<file path="src/rtl/bin2bcd_seq_pkg.sv">
// Shared constants, state encoding and digit-blanking helper for the
// sequential binary-to-BCD converter.
package bin2bcd_seq_pkg;

    localparam int unsigned BIN_W   = 10;
    localparam int unsigned DIGITS  = 3;
    localparam int unsigned BCD_MAX = 999;
    localparam int unsigned BCD_W   = 4 * DIGITS;
    localparam int unsigned CNT_W   = 4;

    localparam logic [3:0]       DIGIT_BLANK = 4'hA;
    localparam logic [BIN_W-1:0] BIN_MAX     = BIN_W'(BCD_MAX);
    localparam logic [CNT_W-1:0] SHIFT_LAST  = CNT_W'(BIN_W - 1);
    localparam logic [BCD_W-1:0] BCD_BLANK   = {DIGITS{DIGIT_BLANK}};

    localparam logic [1:0] ST_IDLE  = 2'd0;
    localparam logic [1:0] ST_SHIFT = 2'd1;
    localparam logic [1:0] ST_DONE  = 2'd2;

    // Units digit is never blanked; tens only when hundreds is also zero.
    function automatic logic [BCD_W-1:0] blank_digits(input logic [BCD_W-1:0] d,
                                                      input logic en);
        logic [BCD_W-1:0] r;
        r = d;
        if (en) begin
            if (d[11:8] == 4'd0) r[11:8] = DIGIT_BLANK;
            if (d[11:4] == 8'd0) r[7:4]  = DIGIT_BLANK;
        end
        return r;
    endfunction

endpackage

</file>
<file path="src/rtl/bin2bcd_seq_bcd_add3.sv">
// Double-dabble digit adjust: add 3 to a BCD digit that is 5 or more.
module bcd_add3 (
    input  logic [3:0] i_digit,
    output logic [3:0] o_digit
);

    assign o_digit = (i_digit >= 4'd5) ? i_digit + 4'd3 : i_digit;

endmodule

</file>
<file path="src/rtl/bin2bcd_seq.sv">
// Sequential 10-bit binary to 3-digit BCD converter (double dabble),
// fixed 11-cycle latency, with saturation and leading-zero blanking.
module bin2bcd_seq
    import bin2bcd_seq_pkg::*;
(
    input  logic                 clk,
    input  logic                 rst_n,
    input  logic                 start,
    input  logic [BIN_W-1:0]     bin,
    input  logic                 blank_lz,
    output logic                 busy,
    output logic                 done,
    output logic [BCD_W-1:0]     bcd,
    output logic                 ovf,
    output logic                 disp_en
);

    logic [1:0]             r_state;
    logic [BIN_W-1:0]       r_opnd;
    logic [BCD_W-1:0]       r_scr;
    logic [CNT_W-1:0]       r_cnt;
    logic                   r_blank;
    logic                   r_ovf_cap;
    logic                   r_busy;
    logic                   r_done;
    logic [BCD_W-1:0]       r_bcd;
    logic                   r_ovf;
    logic                   r_disp_en;

    logic [BCD_W-1:0]       w_adj;
    logic [BCD_W+BIN_W-1:0] w_shift;
    logic                   w_ovf;

    for (genvar g = 0; g < DIGITS; g++) begin : g_digit
        bcd_add3 u_add3 (
            .i_digit (r_scr[4*g +: 4]),
            .o_digit (w_adj[4*g +: 4])
        );
    end

    // {scratch, operand} shifted left once, using the adjusted digits.
    assign w_shift = {w_adj[BCD_W-2:0], r_opnd, 1'b0};
    assign w_ovf   = (bin > BIN_MAX);

    always_ff @(posedge clk or negedge rst_n) begin
        if (!rst_n) begin
            r_state   <= ST_IDLE;
            r_opnd    <= '0;
            r_scr     <= '0;
            r_cnt     <= '0;
            r_blank   <= 1'b0;
            r_ovf_cap <= 1'b0;
            r_busy    <= 1'b0;
            r_done    <= 1'b0;
            r_bcd     <= BCD_BLANK;
            r_ovf     <= 1'b0;
            r_disp_en <= 1'b0;
        end else begin
            r_done <= 1'b0;
            case (r_state)
                ST_IDLE: begin
                    if (start) begin
                        r_opnd    <= w_ovf ? BIN_MAX : bin;
                        r_ovf_cap <= w_ovf;
                        r_blank   <= blank_lz;
                        r_scr     <= '0;
                        r_cnt     <= '0;
                        r_busy    <= 1'b1;
                        r_state   <= ST_SHIFT;
                    end
                end
                ST_SHIFT: begin
                    r_scr  <= w_shift[BCD_W+BIN_W-1:BIN_W];
                    r_opnd <= w_shift[BIN_W-1:0];
                    r_cnt  <= r_cnt + 1'b1;
                    if (r_cnt == SHIFT_LAST) r_state <= ST_DONE;
                end
                ST_DONE: begin
                    r_bcd     <= blank_digits(r_scr, r_blank);
                    r_ovf     <= r_ovf_cap;
                    r_done    <= 1'b1;
                    r_busy    <= 1'b0;
                    r_disp_en <= 1'b1;
                    r_state   <= ST_IDLE;
                end
                default: r_state <= ST_IDLE;
            endcase
        end
    end

    assign busy    = r_busy;
    assign done    = r_done;
    assign bcd     = r_bcd;
    assign ovf     = r_ovf;
    assign disp_en = r_disp_en;

endmodule

</file>
<file path="config.mk">
export PLATFORM = ihp-sg13g2
export DESIGN_NAME = bin2bcd_seq
export DESIGN_NICKNAME = d
export VERILOG_FILES = /design/src/rtl/bin2bcd_seq_pkg.sv /design/src/rtl/bin2bcd_seq_bcd_add3.sv /design/src/rtl/bin2bcd_seq.sv
export SDC_FILE = /design/constraint.sdc
export NUM_CORES = 1
export LEC_CHECK = 0
export BUFFER_PORTS_ARGS = -buffer_cell sg13g2_buf_4
export CAP_MARGIN = 15
export CORE_ASPECT_RATIO = 0.8
export CORE_UTILIZATION = 45
export CTS_CLUSTER_DIAMETER = 60
export DETAILED_ROUTE_END_ITERATION = 6
export GPL_ROUTABILITY_DRIVEN = 0
export PLACE_DENSITY = 0.66
export SLEW_MARGIN = 25
export SYNTH_ARGS = -nofsm -noshare
export SYNTH_HDL_FRONTEND = slang
export SYNTH_SLANG_ARGS = --single-unit
</file>
<file path="constraint.sdc">
create_clock -name clk -period 1.7 [get_ports clk]
set_clock_uncertainty 0.2 [all_clocks]
set_input_delay 0.255 -clock clk [delete_from_list [all_inputs] [get_ports clk]]
set_output_delay 0.255 -clock clk [all_outputs]
set_load 0.03 [all_outputs]
</file>
# Yosys cells after proc, flatten, opt, wreduce, memory -nomap -nowiden
# Cells that the tools add are included.
classes:
  n_lt_le_gt_ge: 4
  add_sub_neg: 4
  mux: 19
  eq_ne: 5
  reduce_logical: 9
op_table:
  columns: ["op", "n"]
  rows:
  - ["12-bit one-hot mux with 2 select lines", 1]
  - ["10-bit 2-to-1 mux", 2]
  - ["4-bit 2-to-1 mux", 5]
  - ["10-bit one-hot mux with 2 select lines", 1]
  - ["4-bit by 3-bit >= comparator with 1-bit output, second input constant", 3]
  - ["12-bit 2-to-1 mux", 1]
  - ["10-bit > comparator, second input constant", 1]
  - ["4-bit by 2-bit adder with 4-bit output, second input constant", 2]
  - ["8-bit logical NOT", 1]
  - ["8-bit 2-to-1 mux", 1]
  - ["4-bit one-hot mux with 2 select lines", 1]
  - ["2-bit AND reduction", 4]
  - ["4-bit by 1-bit adder with 4-bit output, second input constant", 1]
  - ["4-bit equality test, second input constant", 1]
  - ["4-bit logical NOT", 1]
  - ["2-bit 2-to-1 mux", 2]
  - ["2-bit inequality test, second input constant", 2]
  - ["2-bit one-hot mux with 2 select lines", 1]
  - ["2-bit nonzero test", 2]
  - ["3-bit by 2-bit adder with 3-bit output, second input constant", 1]
  - ["3-bit 2-to-1 mux", 1]
  - ["2-bit by 1-bit equality test with 1-bit output, second input constant", 1]
  - ["2-bit equality test, second input constant", 1]
  - ["2-bit logical NOT", 1]
  - ["other kinds (2)", 3]
totals:
  elab_cells: 52
  inputBits: 14
  register_bits: 46

# Depth between registers and ports, before layout
# Gate-level depths: netlist of the first run.
depth:
  word_depth: 4
  ltp_mapped: 6

# Cells and area by module
# A second synthesis of the first run with hierarchy kept.
unflattened:
  hier_cells: 224
  hier_area_um2: 4016.3
modules_own_cells:
  columns: ["module", "n_inst", "cells_per_inst", "area_each_um2", "seq_area_each_um2"]
  rows:
  - ["bin2bcd_seq", 1, 185, 3586.4, 2253.5]
  - ["bcd_add3", 3, 13, 143.3, 0.0]

# Least setup slack after synthesis of the first run
# OpenSTA, ideal clock, no wires.
synth_path:
  path_type: "input to register"
  start: "in bin[5]"
  end: "reg r_opnd[1]"
  slack_ns: 0.636
  stages: 4
  setup_ns: 0.117
  t_arrival_ns: 0.747
  path_cell_list: "nand4_1 or2_1 a221oi_1 a21o_1"
synth_between:
  elab_chain_len: 4
synth_rtl:
  columns: ["item", "line", "source"]
  rows:
  - ["from (decl)", "bin2bcd_seq.sv:9", "input logic [BIN_W-1:0] bin,"]
  - ["10-bit > comparator", "bin2bcd_seq.sv:43", "assign w_ovf = (bin > BIN_MAX);"]
  - ["10-bit 2-to-1 mux", "bin2bcd_seq.sv:63", "r_opnd <= w_ovf ? BIN_MAX : bin;"]
  - ["10-bit 2-to-1 mux", "bin2bcd_seq.sv:62", "if (start) begin"]
  - ["10-bit one-hot mux with 2 select lines", "bin2bcd_seq.sv:60", "case (r_state)"]
  - ["to (signal assigned)", "bin2bcd_seq.sv:63", null]
  - ["to (signal assigned)", "bin2bcd_seq.sv:74", "r_opnd <= w_shift[BIN_W-1:0];"]
  - ["to (decl)", "bin2bcd_seq.sv:19", "logic [BIN_W-1:0] r_opnd;"]
# Every way passes these cells. The select of a mux whose other input is x is not followed.
# A chain may end at the register's enable or synchronous reset.

# Final worst setup path of the first run
layout_path:
  start: "reg r_state[1]"
  end: "reg r_scr[8]"
layout_between:
  elab_chain_len: 3
  elab_cells_between_ends: 6
layout_rtl:
  columns: ["item", "line", "source"]
  rows:
  - ["from (decl)", "bin2bcd_seq.sv:18", "logic [1:0] r_state;"]
  - ["from (signal assigned)", "bin2bcd_seq.sv:47", "r_state <= ST_IDLE;"]
  - ["from (signal assigned)", "bin2bcd_seq.sv:69", "r_state <= ST_SHIFT;"]
  - ["from (signal assigned)", "bin2bcd_seq.sv:76", "if (r_cnt == SHIFT_LAST) r_state <= ST_DONE;"]
  - ["2-bit by 1-bit equality test with 1-bit output / 2-bit logical NOT (equally long branches)", "bin2bcd_seq.sv:60", null]
  - ["2-bit nonzero test (no source line) / 2-bit inequality test (equally long branches)", null, null]
  - ["2-bit AND reduction (no source line)", null, null]
  - ["to (signal assigned)", "bin2bcd_seq.sv:73", "r_scr <= w_shift[BCD_W+BIN_W-1:BIN_W];"]
  - ["to (decl)", "bin2bcd_seq.sv:20", "logic [BCD_W-1:0] r_scr;"]
# Parallel ways exist; a longest one is shown, timed or not.

==> reports/metrics.csv, run 1 <==
metric,value,unit
worst r2r src,r_state[1]$_DFFE_PN0P_,
startpoint types,flop,
Metal3 wire len,3060,um
vias in the first global route,1751,
total gr overflow,0,
Initial Util,0.479,
"commonest cells after routing, fill and taps aside","dfrbpq_1 (46), buf_4 (38), o21ai_1 (31)",
Die X,140,um
Yosys cell types,28,
Fin. Hold Viols,0,
die height,119,um
worst reg2reg setup slack,350,ps
Int Power,2.70,mW
Worst Path Required,1590,ps
Post-CTS Setup Inserts,0,
"Slew Viols, Final",0,
TritonCTS Sinks,46,
CTS tree,done,
DIE AREA,16700,sq um
LEAKAGE,252,nW
total of max-cap violations,0,
H-tree levels,3,
CTS root buf,buf_4,
Max Freq,743,MHz
largest net degree at the start of global routing,9,
Net Sw Power,993,uW
crit path kind,flop to flop,
fraction of layout cells with a size suffix above 1,0.164,
maximum VDD drop,0.00700,V
fin crit share,0.792,
vias per cell,6.06,
Top Metal Used,Metal4,
DRC Markers,0,
Final Util,0.553,
sequential area share after synthesis,0.566,
Logic pwr share,0.292,
Clk pwr share,0.115,
reg-to-reg endpoint,r_scr[8]$_DFFE_PN0P_,
"Clk pin slew, worst setup/hold paths",50,ps
Crit path max-delay family,buffers and inverters,
Taps Inserted,0,
#FFs+latches synth,46,
# setup viols final,0,
Avg WL per Cell,23.4,um
syn_area_per_cell,17.9,sq um
switching share of total power,0.269,
Critical Path Stages,6,
worst rel slew slack,0.840,
hpwl dp,4750,um
Cell Pwr Density,804,nW/um^2
critical path's slowest cell,dfrbpq_1,
cell taking the most area after synthesis,dfrbpq_1,
Synth Cell Area,3980,sq um
critical path arrival,1240,ps
Setup TNS,0,ps
First-pass DRT Iterations,5,
hold buffers post-CTS,0,
Metal2 Wirelength,3350,um
initial antenna violation count,0,
Core ar.,8310,sq um
initial DRC count,71,
Critical Path Most Common Cell,o21ai_1,
Ys Warns,1,
CP Buf/Inv Count,3,
Pwr Total,3.69,mW
total track usage,0.0571,
sequential share of power,0.593,
Worst path max stage delay,250,ps
worst-case clock buffer depth,2,
syn_nets,236,
max-fanout violation count,0,
"most common cell after layout, fill and taps aside",dfrbpq_1,
minimum clock period,1350,ps
I/O pins,30,
number of port buffers,29,
diode count,0,
"Max FO, Critical Path",8,
TritonCTS Buffers,9,
CTS-repair resized insts,0,
clock latency on the worst-skew pair,230,ps
remaining antenna violation count after routing,0,
Reg2Reg Depth,6,
first-pass GRT wire length,10500,um
area grow syn2layout,15.4,%
row count,21,
Worst setup EP type,flop,
Syn Inst Count,222,
total wire length,6440,um
Worst Setup EP,r_scr[8]$_DFFE_PN0P_,
worst setup path start,r_state[1]$_DFFE_PN0P_,
Nets,289,
most area-consuming cells after synthesis,"dfrbpq_1 (57%), o21ai_1 (7.1%), mux2_1 (5.0%)",
worst min path class,input port to asynchronous set/reset pin,
Via Count,1667,
Metal4 wire len,29,um
Worst-Margin Slew,400,ps
status,finished clean,
area share of the largest cell type after synthesis,0.566,
cell breakdown of the critical path,buf_1 -> inv_1 -> o21ai_1 -> buf_2 -> nand2_1 -> o21ai_1,
RSZ-0062 raised after global routing,no,
-- state kept, by name, summed over array words and instances (netlist names), 2 cells and up --
signal   count
bcd         12
r_scr       12
r_opnd      10
r_cnt        4
r_state      2
-- Yosys cell counts --
master,n
buf_4,3
buf_8,3
nand3b_1,4
nand2b_1,12
nand3_1,2
or2_1,4
inv_2,1
nor2_1,14
buf_2,4
a221oi_1,2
or3_1,2
nand4_1,2
nor2b_1,3
inv_1,15
nand2_1,21
a22oi_1,8
dfrbpq_1,46
buf_1,1
xnor2_1,1
mux2_1,11
a21o_1,5
nor3_1,7
xor2_1,1
a21oi_1,13
and3_1,1
nor2b_2,2
and2_1,3
o21ai_1,31
-- per-layer routing --
| layer | vias up | track usage |
|---|---|---|
| Metal5 | - | 0 |
| Metal4 | 0 | 0 |
| Metal3 | 14 | 0.101 |
| Metal2 | 753 | 0.131 |
| Metal1 | 900 | - |
-- power groups by stage --
stage	sequential (mW)	clock (mW)	combinational, mW
2_1_floorplan	2.21	0	0.738
3_3_place_gp	2.21	0	1.05
3_5_place_dp	2.21	0	1.07
4_1_cts	2.19	0.441	1.08
5_1_grt	2.23	0.482	1.21
6_report	2.19	0.425	1.08
-- cell families (layout without fill, tap and decap cells) --
logic type / Yosys count / in the layout / share of synthesized area
multiplexers: 11 / 11 / 0.0502
buffers and inverters: 27 / 80 / 0.0620
AND/OR/NAND/NOR: 77 / 77 / 0.169
XOR/XNOR: 2 / 2 / 0.00730
flip-flops: 46 / 46 / 0.566
AO/OA/AOI/OAI: 59 / 59 / 0.145
-- worst min path at each step --
stage | startpoint | to | slack (ps) | cells past startpoint
global route | rst_n | r_scr[5]$_DFFE_PN0P_ | 2 | 1
global placement | r_opnd[5]$_DFFE_PN0P_ | r_opnd[5]$_DFFE_PN0P_ | 70 | 2
floorplan | r_opnd[0]$_DFFE_PN0P_ | r_opnd[0]$_DFFE_PN0P_ | 60 | 2
CTS | bin[4] | r_opnd[4]$_DFFE_PN0P_ | 3 | 3
finish | rst_n | r_scr[5]$_DFFE_PN0P_ | 30 | 1
detailed placement | r_opnd[5]$_DFFE_PN0P_ | r_opnd[5]$_DFFE_PN0P_ | 70 | 2
-- stage by stage --
stage / area, sq um / hold slack (ps) / setup slack [ps] / cells
after floorplan: 3980 / 60.7 / 636 / 222
after global placement: 4400 / 70.1 / 435 / 261
after detailed placement: 4400 / 74.5 / 339 / 261
after CTS: 4540 / 2.75 / 362 / 272
after global routing: 4590 / 2.46 / 235 / 275
final: 4590 / 26.4 / 354 / 275
-- area by class of cell --
class                   count  area [sq um]
multi-input cells         149          1480
inverters                  16          88.9
clock buffers               9           131
clock inverters             2          10.9
repair buffers             53           630
flip-flops and latches     46          2250
fillers                   484          3710
Power figures use the tool's default switching activity.
==> run 2: changes to the inputs <==
==> constraint.sdc (replaced) <==
create_clock -name clk -period 1.4 [get_ports clk]
set_clock_uncertainty 0.2 [all_clocks]
set_input_delay 0.21 -clock clk [delete_from_list [all_inputs] [get_ports clk]]
set_output_delay 0.21 -clock clk [all_outputs]
set_load 0.03 [all_outputs]
==> reports/metrics.csv, run 2 (synthesis gave the netlist of run 1 again) <==
metric,value,unit,change
reg-to-reg endpoint,r_ovf_cap$_DFFE_PN0P_,,
DIE AREA,16700,sq um,unchanged
die height,119,um,unchanged
Cell Pwr Density,953,nW/um^2,+19%
initial DRC count,45,,-37%
Nets,298,,+3.1%
crit path kind,input port to flop,,
Post-CTS Setup Inserts,0,,unchanged
total of max-cap violations,0,,unchanged
worst min path class,input port to flop,,
dpl ws,170,ps,-170 ps
Reg2Reg Depth,4,,-2
Initial Util,0.479,,unchanged
"most common cell after layout, fill and taps aside",dfrbpq_1,,
DRC Markers,0,,unchanged
# setup viols final,0,,unchanged
worst reg2reg setup slack,150,ps,-200 ps
Max Freq,762,MHz,
LEAKAGE,251,nW,-0.50%
total wire length,6360,um,-1.2%
hold path cells,3,,
Metal2 Wirelength,3300,um,-1.5%
total track usage,0.0556,,-0.00146
minimum clock period,1310,ps,
fin crit share,0.938,,
max-fanout violation count,0,,unchanged
Metal3 wire len,3040,um,-0.75%
Metal4 wire len,24,um,-17%
TritonCTS Buffers,9,,unchanged
fraction of layout cells with a size suffix above 1,0.180,,+0.0159
hold buffers post-CTS,8,,+8
CTS tree,done,,
total gr overflow,0,,unchanged
Setup TNS,0,ps,unchanged
remaining antenna violation count after routing,0,,unchanged
Worst Path Required,1320,ps,-270 ps
number of port buffers,29,,unchanged
I/O pins,30,,unchanged
placed cell count,264,,+1.1%
Via Count,1638,,-1.7%
First-pass DRT Iterations,3,,-2
cell breakdown of the critical path,dlygate4sd3_1 -> buf_4 -> nand4_1 -> or2_1 -> a221oi_1 -> a21o_1,,
Worst Hold End,r_opnd[0]$_DFFE_PN0P_,,
RSZ-0062 raised after global routing,no,,
fill cell count,450,,-7.0%
vias per cell,5.77,,-4.9%
critical path arrival,1230,ps,about the same
critical path's slowest cell,dlygate4sd3_1,,
"Slew Viols, Final",0,,unchanged
status,finished clean,,
"commonest cells after routing, fill and taps aside","dfrbpq_1 (46), buf_4 (40), o21ai_1 (31)",,
Final WS setup,87.1,ps,-267 ps
vias in the first global route,1807,,+3.2%
"Clk pin slew, worst setup/hold paths",50,ps,about the same
Avg WL per Cell,22.4,um,-4.4%
Worst path max stage delay,360,ps,+110 ps
worst r2r src,r_state[1]$_DFFE_PN0P_,,
startpoint types,input port,,
maximum VDD drop,0.00916,V,+31%
"Max FO, Critical Path",4,,-4
CTS root buf,buf_4,,
H-tree levels,3,,unchanged
hpwl dp,4780,um,+0.65%
first-pass GRT wire length,10400,um,-1.5%
Pwr Total,4.51,mW,+22%
Finished Layout Cells,284,,+3.3%
Die X,140,um,unchanged
Final Hold Slack,22.3,ps,-4.04 ps
initial antenna violation count,0,,unchanged
diode count,0,,unchanged
worst rel slew slack,0.908,,+0.0672
Fin. Hold Viols,0,,unchanged
worst-case clock buffer depth,2,,unchanged
CTS-repair resized insts,0,,unchanged
Taps Inserted,0,,unchanged
clock latency on the worst-skew pair,230,ps,about the same
TritonCTS Sinks,46,,unchanged
row count,21,,unchanged
Worst setup EP type,flop,,
Worst-Margin Slew,232,ps,-168 ps
hold wc startpoint,bin[0],,
largest net degree at the start of global routing,9,,unchanged
area grow syn2layout,19.0,%,
Core ar.,8310,sq um,unchanged
run 2: changes by cell type in the layout (fill, tap and decap cells not counted):
cell           change
buf_2              +4
buf_4              +2
buf_1              -3
dlygate4sd3_1      +6
run 2: metal layers:
layer | up-vias | part of all wire | track usage
Metal1 | 922 | - | -
Metal2 | 712 | 0.52 | 0.127
Metal3 | 4 | 0.48 | 0.0989
Metal4 | 0 | 0.0038 | 0
Metal5 | - | 0 | 0
run 2: worst max-delay path by stage:
| stage | startpoint | endpoint | slack (ps) | cells after the start |
|---|---|---|---|---|
| global placement | r_state[1]$_DFFE_PN0P_ | r_ovf_cap$_DFFE_PN0P_ | 160 | 4 |
| CTS | bin[5] | r_opnd[1]$_DFFE_PN0P_ | 110 | 6 |
| floorplan | bin[5] | r_opnd[1]$_DFFE_PN0P_ | 380 | 4 |
| finish | bin[6] | r_opnd[1]$_DFFE_PN0P_ | 90 | 6 |
| detailed placement | r_state[1]$_DFFE_PN0P_ | r_blank$_DFFE_PN0P_ | 170 | 4 |
| global route | bin[6] | r_opnd[1]$_DFFE_PN0P_ | 60 | 6 |
run 2: power breakdown:
part | total (mW) | internal, mW | switching [mW]
sequential | 2.67 | 2.43 | 0.244
clock | 0.519 | 0.240 | 0.278
combinational | 1.32 | 0.640 | 0.680
total | 4.51 | 3.31 | 1.20
run 2: layout make-up:
| class | count | area, sq um | area share |
|---|---|---|---|
| Multi-Input combinational cell | 149 | 1480 | 0.312 |
| Sequential cell | 46 | 2250 | 0.476 |
| Clock inverter | 2 | 10.9 | 0.00230 |
| Clock buffer | 9 | 131 | 0.0276 |
| Inverter | 16 | 88.9 | 0.0188 |
| Timing Repair Buffer | 62 | 771 | 0.163 |
run 2: through the flow:
stage	instance area, sq um	utilization
floorplan	3980	-
global placement	4450	0.535
detailed placement	4450	0.535
CTS	4720	0.568
global route	4730	0.570
finish	4730	0.570
run 2: worst max-delay path: cells and delay by family:
family          cells  cell delay (ps)
buf+inv             2              460
compound gates      2              250
simple gates        2              310
